==> src/rtl/control_unit_if.sv <==
// rtl/control_unit_if.sv - control sequencer bundle: instruction/stop in, datapath strobes out
interface control_unit_if;
    logic [31:0] IR;
    logic        Stop;
    logic        PCout, Zlowout, ZHighout, MDRout;
    logic        MARin, PCin, MDRin, IRin, Yin, Zin, LOin, HIin;
    logic        IncPC, Read;
    logic        GRA, GRB, GRC, Rin, Rout, BAout;
    logic [4:0]  operation;
    logic        Run;

    modport slave (
        input  IR, Stop,
        output PCout, Zlowout, ZHighout, MDRout,
        output MARin, PCin, MDRin, IRin, Yin, Zin, LOin, HIin,
        output IncPC, Read, GRA, GRB, GRC, Rin, Rout, BAout,
        output operation, Run
    );

    modport master (
        output IR, Stop,
        input  PCout, Zlowout, ZHighout, MDRout,
        input  MARin, PCin, MDRin, IRin, Yin, Zin, LOin, HIin,
        input  IncPC, Read, GRA, GRB, GRC, Rin, Rout, BAout,
        input  operation, Run
    );
endinterface

==> src/rtl/control_unit.sv <==
// rtl/control_unit.sv - hardwired Moore sequencer: fetch T0..T2, per-class execute T3..T6, halt
module control_unit (
    input  logic          Clock,
    input  logic          Reset,
    control_unit_if.slave bus
);
    typedef enum logic [3:0] {
        S_RST  = 4'd0, S_T0 = 4'd1, S_T1 = 4'd2, S_T2 = 4'd3, S_T3 = 4'd4,
        S_T4   = 4'd5, S_T5 = 4'd6, S_T6 = 4'd7, S_HALT = 4'd8
    } state_t;

    localparam logic [2:0] CL_ALU = 3'd0, CL_MD = 3'd1, CL_UN = 3'd2, CL_NOP = 3'd3, CL_HLT = 3'd4;

    function automatic logic [2:0] class_of(input logic [4:0] op);
        case (op)
            5'b00011, 5'b00100, 5'b00101, 5'b00110, 5'b00111,
            5'b01000, 5'b01001, 5'b01010, 5'b01011: class_of = CL_ALU;
            5'b10000, 5'b01111:                     class_of = CL_MD;
            5'b10001, 5'b10010:                     class_of = CL_UN;
            5'b11011:                               class_of = CL_HLT;
            default:                                class_of = CL_NOP;
        endcase
    endfunction

    state_t     r_state;
    state_t     w_next;
    logic [2:0] r_class;
    logic       r_stop;
    logic [4:0] w_op;
    logic [2:0] w_live_class;
    logic [2:0] w_fetch_class;
    state_t     w_done;
    logic       w_unused_ir;

    assign w_op          = bus.IR[31:27];
    assign w_live_class  = class_of(w_op);
    assign w_fetch_class = w_live_class;
    assign w_unused_ir   = ^bus.IR[26:0];
    assign w_done        = r_stop ? S_HALT : S_T0;

    // Class and stop request are frozen at the T2 edge so later IR changes cannot divert the path.
    always_ff @(posedge Clock or posedge Reset) begin
        if (Reset) begin
            r_state <= S_RST;
            r_class <= CL_NOP;
            r_stop  <= 1'b0;
        end else begin
            r_state <= w_next;
            if (r_state == S_T2) begin
                r_class <= w_fetch_class;
                r_stop  <= bus.Stop;
            end else if (r_state == S_T0) begin
                r_stop  <= 1'b0;
            end
        end
    end

    always_comb begin
        w_next = r_state;
        case (r_state)
            S_RST: w_next = S_T0;
            S_T0:  w_next = S_T1;
            S_T1:  w_next = S_T2;
            S_T2: begin
                if (w_fetch_class == CL_HLT)      w_next = S_HALT;
                else if (w_fetch_class == CL_NOP) w_next = bus.Stop ? S_HALT : S_T0;
                else                              w_next = S_T3;
            end
            S_T3:  w_next = S_T4;
            S_T4:  w_next = (r_class == CL_UN) ? w_done : S_T5;
            S_T5:  w_next = (r_class == CL_MD) ? S_T6 : w_done;
            S_T6:  w_next = w_done;
            S_HALT: w_next = S_HALT;
            default: w_next = S_RST;
        endcase
    end

    // Execute-phase strobes decode the live opcode; the datapath IR holds it steady.
    always_comb begin
        bus.PCout = 1'b0; bus.Zlowout = 1'b0; bus.ZHighout = 1'b0; bus.MDRout = 1'b0;
        bus.MARin = 1'b0; bus.PCin = 1'b0; bus.MDRin = 1'b0; bus.IRin = 1'b0;
        bus.Yin = 1'b0; bus.Zin = 1'b0; bus.LOin = 1'b0; bus.HIin = 1'b0;
        bus.IncPC = 1'b0; bus.Read = 1'b0;
        bus.GRA = 1'b0; bus.GRB = 1'b0; bus.GRC = 1'b0;
        bus.Rin = 1'b0; bus.Rout = 1'b0; bus.BAout = 1'b0;
        bus.operation = 5'b00000;
        bus.Run = 1'b0;
        case (r_state)
            S_T0: begin
                bus.Run = 1'b1; bus.PCout = 1'b1; bus.MARin = 1'b1; bus.IncPC = 1'b1; bus.Zin = 1'b1;
            end
            S_T1: begin
                bus.Run = 1'b1; bus.Zlowout = 1'b1; bus.PCin = 1'b1; bus.Read = 1'b1; bus.MDRin = 1'b1;
            end
            S_T2: begin
                bus.Run = 1'b1; bus.MDRout = 1'b1; bus.IRin = 1'b1;
            end
            S_T3: begin
                bus.Run = 1'b1;
                case (w_live_class)
                    CL_ALU: begin bus.GRB = 1'b1; bus.Rout = 1'b1; bus.Yin = 1'b1; end
                    CL_MD:  begin bus.GRA = 1'b1; bus.Rout = 1'b1; bus.Yin = 1'b1; end
                    CL_UN:  begin bus.GRB = 1'b1; bus.Rout = 1'b1; bus.Zin = 1'b1; bus.operation = w_op; end
                    default: ;
                endcase
            end
            S_T4: begin
                bus.Run = 1'b1;
                case (w_live_class)
                    CL_ALU: begin bus.GRC = 1'b1; bus.Rout = 1'b1; bus.Zin = 1'b1; bus.operation = w_op; end
                    CL_MD:  begin bus.GRB = 1'b1; bus.Rout = 1'b1; bus.Zin = 1'b1; bus.operation = w_op; end
                    CL_UN:  begin bus.Zlowout = 1'b1; bus.GRA = 1'b1; bus.Rin = 1'b1; end
                    default: ;
                endcase
            end
            S_T5: begin
                bus.Run = 1'b1;
                case (w_live_class)
                    CL_ALU: begin bus.Zlowout = 1'b1; bus.GRA = 1'b1; bus.Rin = 1'b1; end
                    CL_MD:  begin bus.Zlowout = 1'b1; bus.LOin = 1'b1; end
                    default: ;
                endcase
            end
            S_T6: begin
                bus.Run = 1'b1;
                if (w_live_class == CL_MD) begin
                    bus.ZHighout = 1'b1; bus.HIin = 1'b1;
                end
            end
            default: ;
        endcase
    end
endmodule
==> src/flat_wrapper.sv <==
// flat-port wrapper written by rule: the top's interface ports become plain ports
module control_unit_flat 
  (Clock, Reset, bus_IR, bus_Stop, bus_PCout, bus_Zlowout, bus_ZHighout, bus_MDRout, bus_MARin, bus_PCin, bus_MDRin, bus_IRin, bus_Yin, bus_Zin, bus_LOin, bus_HIin, bus_IncPC, bus_Read, bus_GRA, bus_GRB, bus_GRC, bus_Rin, bus_Rout, bus_BAout, bus_operation, bus_Run);
  control_unit_if bus_i ();
  input  logic Clock;
  input  logic Reset;
  input wire logic [$bits(bus_i.IR)-1:0] bus_IR;
  input wire logic [$bits(bus_i.Stop)-1:0] bus_Stop;
  output wire logic [$bits(bus_i.PCout)-1:0] bus_PCout;
  output wire logic [$bits(bus_i.Zlowout)-1:0] bus_Zlowout;
  output wire logic [$bits(bus_i.ZHighout)-1:0] bus_ZHighout;
  output wire logic [$bits(bus_i.MDRout)-1:0] bus_MDRout;
  output wire logic [$bits(bus_i.MARin)-1:0] bus_MARin;
  output wire logic [$bits(bus_i.PCin)-1:0] bus_PCin;
  output wire logic [$bits(bus_i.MDRin)-1:0] bus_MDRin;
  output wire logic [$bits(bus_i.IRin)-1:0] bus_IRin;
  output wire logic [$bits(bus_i.Yin)-1:0] bus_Yin;
  output wire logic [$bits(bus_i.Zin)-1:0] bus_Zin;
  output wire logic [$bits(bus_i.LOin)-1:0] bus_LOin;
  output wire logic [$bits(bus_i.HIin)-1:0] bus_HIin;
  output wire logic [$bits(bus_i.IncPC)-1:0] bus_IncPC;
  output wire logic [$bits(bus_i.Read)-1:0] bus_Read;
  output wire logic [$bits(bus_i.GRA)-1:0] bus_GRA;
  output wire logic [$bits(bus_i.GRB)-1:0] bus_GRB;
  output wire logic [$bits(bus_i.GRC)-1:0] bus_GRC;
  output wire logic [$bits(bus_i.Rin)-1:0] bus_Rin;
  output wire logic [$bits(bus_i.Rout)-1:0] bus_Rout;
  output wire logic [$bits(bus_i.BAout)-1:0] bus_BAout;
  output wire logic [$bits(bus_i.operation)-1:0] bus_operation;
  output wire logic [$bits(bus_i.Run)-1:0] bus_Run;
  assign bus_i.IR = bus_IR;
  assign bus_i.Stop = bus_Stop;
  assign bus_PCout = bus_i.PCout;
  assign bus_Zlowout = bus_i.Zlowout;
  assign bus_ZHighout = bus_i.ZHighout;
  assign bus_MDRout = bus_i.MDRout;
  assign bus_MARin = bus_i.MARin;
  assign bus_PCin = bus_i.PCin;
  assign bus_MDRin = bus_i.MDRin;
  assign bus_IRin = bus_i.IRin;
  assign bus_Yin = bus_i.Yin;
  assign bus_Zin = bus_i.Zin;
  assign bus_LOin = bus_i.LOin;
  assign bus_HIin = bus_i.HIin;
  assign bus_IncPC = bus_i.IncPC;
  assign bus_Read = bus_i.Read;
  assign bus_GRA = bus_i.GRA;
  assign bus_GRB = bus_i.GRB;
  assign bus_GRC = bus_i.GRC;
  assign bus_Rin = bus_i.Rin;
  assign bus_Rout = bus_i.Rout;
  assign bus_BAout = bus_i.BAout;
  assign bus_operation = bus_i.operation;
  assign bus_Run = bus_i.Run;
  control_unit u_core (.Clock(Clock), .Reset(Reset), .bus(bus_i));
endmodule
==> config.mk <==
export PLATFORM = ihp-sg13g2
export DESIGN_NAME = control_unit_flat
export DESIGN_NICKNAME = d
export VERILOG_FILES = /design/src/rtl/control_unit_if.sv /design/src/rtl/control_unit.sv /design/src/flat_wrapper.sv
export SDC_FILE = /design/constraint.sdc
export NUM_CORES = 1
export LEC_CHECK = 0
export BUFFER_PORTS_ARGS = -buffer_cell sg13g2_buf_2
export CAP_MARGIN = 20
export CORE_AREA = 20 20 83 86
export CTS_CLUSTER_DIAMETER = 60
export CTS_CLUSTER_SIZE = 6
export DETAILED_ROUTE_END_ITERATION = 12
export DIE_AREA = 0 0 103 106
export HOLD_SLACK_MARGIN = 0.15
export PLACE_DENSITY = 0.84
export SYNTH_ARGS = -nofsm -noshare
export SYNTH_HDL_FRONTEND = slang
export SYNTH_SLANG_ARGS = --single-unit
==> constraint.sdc <==
create_clock -name Clock -period 3.1 [get_ports Clock]
set_clock_uncertainty 0.2 [all_clocks]
set_input_delay 0 -clock Clock [delete_from_list [all_inputs] [get_ports Clock]]
set_output_delay 0 -clock Clock [all_outputs]
set_load 0.05 [all_outputs]
==> ihp-sg13g2_excerpts/config.mk <==
# Some lines of ihp-sg13g2/config.mk
# The design's config.mk overrides what is set with ?=.
export DONT_USE_CELLS += \
sg13g2_lgcp_1 \
sg13g2_sighold \
sg13g2_slgcp_1 \
sg13g2_dfrbp_2
export MIN_ROUTING_LAYER    ?= Metal2
export MAX_ROUTING_LAYER    ?= Metal5
==> ihp-sg13g2_excerpts/tech.lef <==
# Some lines of ihp-sg13g2/lef/sg13g2_tech.lef
LAYER Metal2
  TYPE ROUTING ;
  DIRECTION VERTICAL ;
  PITCH 0.48 ;
  WIDTH 0.20 ;
END Metal2
LAYER Metal3
  TYPE ROUTING ;
  DIRECTION HORIZONTAL ;
  PITCH 0.42 ;
  WIDTH 0.20 ;
END Metal3
LAYER Metal4
  TYPE ROUTING ;
  DIRECTION VERTICAL ;
  PITCH 0.48 ;
  WIDTH 0.20 ;
END Metal4
LAYER Metal5
  TYPE ROUTING ;
  DIRECTION HORIZONTAL ;
  PITCH 0.42 ;
  WIDTH 0.20 ;
END Metal5
# Some lines of ihp-sg13g2/lef/sg13g2_stdcell.lef
SITE CoreSite
  CLASS CORE ;
  SIZE 0.48 BY 3.78 ;
END CoreSite
==> ihp-sg13g2_excerpts/setRC.tcl <==
# Some lines of ihp-sg13g2/setRC.tcl
# Resistance in kohm and capacitance in pF, per um of wire. Final timing uses extracted values instead.
set_layer_rc -layer Metal2 -resistance 2.53519E-03 -capacitance 1.69121E-04
set_layer_rc -layer Metal3 -resistance 1.54329E-03 -capacitance 1.82832E-04
set_layer_rc -layer Metal4 -resistance 6.31424E-04 -capacitance 1.66454E-04
set_layer_rc -layer Metal5 -resistance 6.84051E-04 -capacitance 8.57431E-05
set_wire_rc -signal -resistance 2.07259E-03 -capacitance 1.73072E-04
set_wire_rc -clock -resistance 2.48603E-03 -capacitance 1.44812E-04
==> ihp-sg13g2_excerpts/cells.lib <==
/* An excerpt, not the whole library; the values are those that the flow read. Cells: for some kinds
   of gate, the type with the most instances after synthesis. Some cells of the worst setup path
   after layout are included. Delay tables are given for some arcs of that path, cut to the rows and
   columns near its slews and loads. Of an arc's conditions, only those that set its delay on the
   path are kept. Other cells, attributes and tables are omitted. */
/* ihp-sg13g2/lib/sg13g2_stdcell_typ_1p20V_25C.lib */
library (sg13g2_stdcell_typ_1p20V_25C) {
  delay_model : table_lookup;
  capacitive_load_unit (1,pf);
  leakage_power_unit : "1pW";
  time_unit : "1ns";
  voltage_unit : "1V";
  nom_temperature : 25;
  nom_voltage : 1.2;
  operating_conditions (sg13g2_stdcell_typ_1p20V_25C) {
    process : 1;
    temperature : 25;
    voltage : 1.2;
  }
  lu_table_template (TIMING_DELAY_7x7ds1) {
    variable_1 : input_net_transition;
    variable_2 : total_output_net_capacitance;
  }
  cell (sg13g2_a22oi_1) {
    area : 10.8486;
    pin (Y) {
      direction : "output";
      function : "!((A1*A2)+(B1*B2))";
      max_capacitance : 0.3;
      timing () {
        related_pin : "A2";
        timing_sense : negative_unate;
        timing_type : combinational;
        when : "(A1 * B1)";
        cell_fall (TIMING_DELAY_7x7ds1) {
          index_1 ("0.0186, 0.0966, 0.174");
          index_2 ("0.001, 0.0234, 0.039");
          values ( \
            "0.0483823, 0.143352, 0.207556", \
            "0.0785711, 0.180684, 0.24529", \
            "0.0991092, 0.213344, 0.280313" \
          );
        }
      }
    }
    pin (A1) {
      direction : "input";
      capacitance : 0.00310361;
      rise_capacitance : 0.00308057;
      fall_capacitance : 0.00312665;
    }
    pin (A2) {
      direction : "input";
      capacitance : 0.00309569;
      rise_capacitance : 0.00314706;
      fall_capacitance : 0.00304433;
    }
    pin (B1) {
      direction : "input";
      capacitance : 0.00303787;
      rise_capacitance : 0.00317505;
      fall_capacitance : 0.0029007;
    }
    pin (B2) {
      direction : "input";
      capacitance : 0.00301539;
      rise_capacitance : 0.00307879;
      fall_capacitance : 0.002952;
    }
  }
  cell (sg13g2_dlygate4sd3_1) {
    area : 16.3296;
    pin (X) {
      direction : "output";
      function : "A";
      max_capacitance : 0.3;
      timing () {
        related_pin : "A";
        timing_sense : positive_unate;
        timing_type : combinational;
        cell_rise (TIMING_DELAY_7x7ds1) {
          index_1 ("0.0186, 0.0966, 0.174");
          index_2 ("0.001, 0.0234");
          values ( \
            "0.345051, 0.422955", \
            "0.385669, 0.463611", \
            "0.415674, 0.493533" \
          );
        }
      }
    }
    pin (A) {
      direction : "input";
      capacitance : 0.00150175;
      rise_capacitance : 0.00148316;
      fall_capacitance : 0.00152035;
    }
  }
  cell (sg13g2_nand2_1) {
    area : 7.2576;
    cell_leakage_power : 81.2456;
    pin (Y) {
      direction : "output";
      function : "!(A*B)";
      max_capacitance : 0.3;
    }
    pin (A) {
      direction : "input";
      capacitance : 0.00288593;
      rise_capacitance : 0.00292764;
      fall_capacitance : 0.00284422;
    }
    pin (B) {
      direction : "input";
      capacitance : 0.00297812;
      rise_capacitance : 0.00309603;
      fall_capacitance : 0.0028602;
    }
  }
  cell (sg13g2_nor2_1) {
    area : 7.2576;
    cell_leakage_power : 82.9235;
    pin (Y) {
      direction : "output";
      function : "!(A+B)";
      max_capacitance : 0.3;
      timing () {
        related_pin : "A";
        timing_sense : negative_unate;
        timing_type : combinational;
        cell_rise (TIMING_DELAY_7x7ds1) {
          index_1 ("0.0186, 0.0966");
          index_2 ("0.001, 0.0234");
          values ( \
            "0.0419479, 0.172917", \
            "0.0656106, 0.20404" \
          );
        }
      }
    }
    pin (A) {
      direction : "input";
      capacitance : 0.00304068;
      rise_capacitance : 0.00301218;
      fall_capacitance : 0.00306918;
    }
    pin (B) {
      direction : "input";
      capacitance : 0.00291906;
      rise_capacitance : 0.00299277;
      fall_capacitance : 0.00284534;
    }
  }
  cell (sg13g2_o21ai_1) {
    area : 9.072;
    cell_leakage_power : 126.64;
    pin (Y) {
      direction : "output";
      function : "!((A1+A2)*B1)";
      max_capacitance : 0.3;
    }
    pin (A1) {
      direction : "input";
      capacitance : 0.00337155;
      rise_capacitance : 0.00346418;
      fall_capacitance : 0.00327892;
    }
    pin (A2) {
      direction : "input";
      capacitance : 0.0033406;
      rise_capacitance : 0.00352754;
      fall_capacitance : 0.00315366;
    }
    pin (B1) {
      direction : "input";
      capacitance : 0.00320963;
      rise_capacitance : 0.00329962;
      fall_capacitance : 0.00311964;
    }
  }
  cell (sg13g2_xor2_1) {
    area : 14.5152;
    pin (X) {
      direction : "output";
      function : "(A^B)";
      max_capacitance : 0.3;
      timing () {
        related_pin : "B";
        timing_sense : positive_unate;
        timing_type : combinational;
        when : "!A";
        cell_rise (TIMING_DELAY_7x7ds1) {
          index_1 ("0.0186, 0.0966");
          index_2 ("0.001, 0.0234, 0.039");
          values ( \
            "0.0748588, 0.203347, 0.292217", \
            "0.106176, 0.236836, 0.326459" \
          );
        }
      }
    }
    pin (A) {
      direction : "input";
      capacitance : 0.00574527;
      rise_capacitance : 0.00581365;
      fall_capacitance : 0.00567688;
    }
    pin (B) {
      direction : "input";
      capacitance : 0.00513561;
      rise_capacitance : 0.00521677;
      fall_capacitance : 0.00505445;
    }
  }
}
# Use of the excerpt's cells after synthesis
[synth_cells_by_type]
columns = ["lib_cell", "count", "area_um2"]
rows = [
  ["o21ai_1", 18, 163.3],
  ["nand2_1", 13, 94.3],
  ["nor2_1", 13, 94.3],
  ["a22oi_1", 3, 32.5],
  ["xor2_1", 1, 14.5],
  ["types not in the excerpt (24)", 97, 1311.8],
  ["total", 145, 1710.9],
]

# Slew, load and delay along the final worst setup path
# Extracted parasitics: loads include the wires, and delays are computed at the effective capacitance, not at the whole load.
[layout_launch]
path_kind = "input to register"
port_arrival_ns = 0.0000
[layout_path_arcs]
columns = ["lib_cell", "arc", "edge_in_out", "input_wire_delay_ns", "in_slew_ns", "fanout", "load_cap_pF", "cell_delay_ns"]
rows = [
  ["dlygate4sd3_1", "A to X", "fall to fall", 0.0000, 0.0000, 1, 0.0031, 0.3560],
  ["buf_2", "A to X", "fall to fall", 0.0000, 0.0372, 2, 0.0089, 0.0803],
  ["buf_1", "A to X", "fall to fall", 0.0001, 0.0269, 8, 0.0352, 0.1377],
  ["buf_1", "A to X", "fall to fall", 0.0001, 0.1144, 6, 0.0232, 0.1464],
  ["nor2_1", "A to Y", "fall to rise", 0.0001, 0.0791, 1, 0.0066, 0.0948],
  ["xor2_1", "B to X", "rise to rise", 0.0000, 0.0839, 1, 0.0047, 0.1226],
  ["a22oi_1", "A2 to Y", "rise to fall", 0.0000, 0.0744, 1, 0.0033, 0.0802],
  ["dlygate4sd3_1", "A to X", "fall to fall", 0.0000, 0.0687, 1, 0.0045, 0.3988],
  ["nand2b_1", "A_N to Y", "fall to fall", 0.0000, 0.0410, 2, 0.0111, 0.1153],
  ["o21ai_1", "A2 to Y", "fall to rise", 0.0001, 0.0790, 1, 0.0021, 0.0890],
  ["dlygate4sd3_1", "A to X", "rise to rise", 0.0000, 0.0659, 1, 0.0029, 0.3762],
]
[layout_path_end]
arrival_time_ns = 1.9980
t_required_ns = 2.9376
path_slack_ns = 0.9396

==> results.toml <==
[critical_path]
worstPathRequired_ns = 2.94
cp_data_arrival_time_ns = 2.00
regToRegEndpoint = "u_core.r_state[3]"
worstPathCellList = "dlygate4sd3_1 > buf_2 > buf_1 > buf_1 > nor2_1 > xor2_1 > a22oi_1 > dlygate4sd3_1 > nand2b_1 > o21ai_1 > dlygate4sd3_1"
path_common_cell = "dlygate4sd3_1"
r2r_start = "u_core.r_state[2]"
cp_num_buf_inv = 6
r2r_cells = 8
crit_start = "bus_IR[29]"
path_delay_family = "buffers and inverters"
crit_end = "u_core.r_state[0]"
crit_cells = 11
reg2reg_slack_ns = 1.32
cp_slowest_stage_delay_ns = 0.40
endpoint_kind = "register"
cp_max_fo = 8
slowest_stage = "dlygate4sd3_1"
startpoint_type = "primary input"
crit_type = "primary input to register"

[worst_hold_path]
hp-class = "register to register"

[layout]
final_nets = 227
drive_above_1_share_pct = 21.1
stdcell_area_mm2 = 0.00214
stdcell_count = 190
diodes = 0
area_growth_pct = 25.1

[logic_synthesis]
synthTopCellsByArea = "dfrbpq_1 (23%), o21ai_1 (9.5%), buf_8 (6.9%)"
synth_area_mm2 = 0.00171
synth_ff_type = "dfrbpq_1"
syn-instance-count = 145
synth_nets = 180
yosysWarnings = 1
synth-seq-area-share_pct = 22.9
yosysTopAreaCell = "dfrbpq_1"
syn_avg_cell_area_um2 = 11.8
ys_ff_latch = 8
yosys.cell_count.top_type = "o21ai_1"
synth_top_area_share_pct = 22.9
synth_cell_types = 29
netlist_top_cells_count = "o21ai_1 (18), nand2_1 (13), nor2_1 (13)"

[floorplan]
die_h_um = 106
rows = 16
core_area_mm2 = 0.00377
initial_utilization_pct = 45.3
die_w_um = 103
die_area_mm2 = 0.0109
ios = 61
tapCellCount = 0

[routing]
ant_nets = 0
drt_iter0_markers = 94
drtPass1Iterations = 4
wirelength_mm = 4.05
metal2Wirelength_mm = 2.26
route.metal4.wl_um = 89
routed-wl-metal3_mm = 1.69
routedWlPerCell_um = 21.3
vias = 1097
drc = 0
routed_via_density = 5.77
top_layer = "Metal5"

[timing]
period_share_pct = 69.7
min_period_ns = 2.16
slew_violations = 0
hold_violations = 0
worst_slew_pin_slew_ns = 0.243
drv_fanout = 0
fmax_ghz = 0.463
finalSetupViolCount = 0
slew_headroom_pct = 90.3
rsz0062_at_grt = "no"
tns_ns = 0

[clock_tree]
htree_levels = 1
cts_buffer_depth = 2
clk_latency_ns = 0.16
cts.sinks = 8
hold_buffers = 15
cts_tree = "built"
cts_root_buf = "buf_2"
path_clk_slew_ns = 0.05
cts_setup_buffers = 0
cts_buffers = 3
cts_resized = 0

[global_route]
grt-ovfl-total = 0
grt.total_usage_pct = 5.10
grt_max_degree = 9
grt_pass1_vias = 1047
antenna_found_initial = 0
grt_first_pass_wirelength_mm = 6.33

[pwr]
power.density_mw_per_mm2 = 99.7
max-vdd-ir-drop_uv = 671
p_leak_nw = 113

[job]
cap_violations = 0

[outcome]
outcome = "finished clean"

[placement]
place_congestion = 0.536
place_area_mm2 = 0.00187
portBuffers = 32
hpwl_mm = 3.19
dp_cells = 172
-- cells by family (layout without fill, tap and decap cells) --
group / Yosys count / count (layout) / share of synthesized area, %
AND/OR/NAND/NOR: 70 / 70 / 36.0
other: 1 / 1 / 0.424
flip-flops: 8 / 8 / 22.9
buffers and inverters: 25 / 70 / 15.4
multiplexers: 1 / 1 / 1.17
XOR/XNOR: 2 / 2 / 1.70
AO/OA/AOI/OAI: 38 / 38 / 22.5
-- placed cells by master (no fill, tap or decap), types with 3 or more instances in the layout --
master         count
a21o_1             5
a21oi_1            9
a221oi_1           3
a22oi_1            3
and2_1             8
buf_1              9
buf_2             35
dfrbpq_1           8
dlygate4sd3_1     15
inv_1             10
nand2_1           13
nand2b_1           9
nor2_1            13
nor2b_1           12
nor3_1             5
o21ai_1           18
-- sequential cells by signal, summed over array words and instances, names as in the netlist --
register        cells
u_core.r_class      3
u_core.r_state      4
u_core.r_stop       1
-- power breakdown --
group | internal (W) | total, W | switching, W
clock | 0.0000192 | 0.0000429 | 0.0000237
sequential | 0.000133 | 0.000133 | 0
combinational | 0.0000189 | 0.0000373 | 0.0000184
total | 0.000171 | 0.000213 | 0.0000420
-- layout make-up --
type	count	area, µm²
clock buffer	3	27.2
fill	228	1630
inverter	11	65.3
multi-input combinational	111	1050
sequential	8	392
tie	1	7.26
timing repair buffer	56	601
-- metrics by stage --
stage                     power, W  setup slack (ns)  hold WS, ns  util, %
after floorplan           0.000158              1.61       -0.119        -
after global placement    0.000162              1.74      -0.0375     49.5
after detailed placement  0.000163              1.71      -0.0304     49.5
after CTS                 0.000213             0.980        0.175     56.7
after global routing      0.000221             0.845        0.188     56.7
final                     0.000213             0.940        0.176     56.7
-- worst min-delay path by stage --
stage | from | endpoint | slack [ns] | depth (start not counted)
2_1_floorplan | bus_Stop | u_core.r_state[0] | -0.12 | 1
3_3_place_gp | bus_Stop | u_core.r_state[0] | -0.04 | 2
3_5_place_dp | bus_Stop | u_core.r_state[0] | -0.03 | 2
4_1_cts | u_core.r_class[0] | u_core.r_class[0] | 0.17 | 1
5_1_grt | u_core.r_class[0] | u_core.r_class[0] | 0.19 | 1
6_report | u_core.r_class[0] | u_core.r_class[0] | 0.18 | 1
-- layer usage --
layer | global-route usage, % | vias to the layer above
Metal1 | - | 571
Metal2 | 13.9 | 498
Metal3 | 7.44 | 26
Metal4 | 0 | 2
Metal5 | 0 | -
Power figures use the tool's default switching activity.
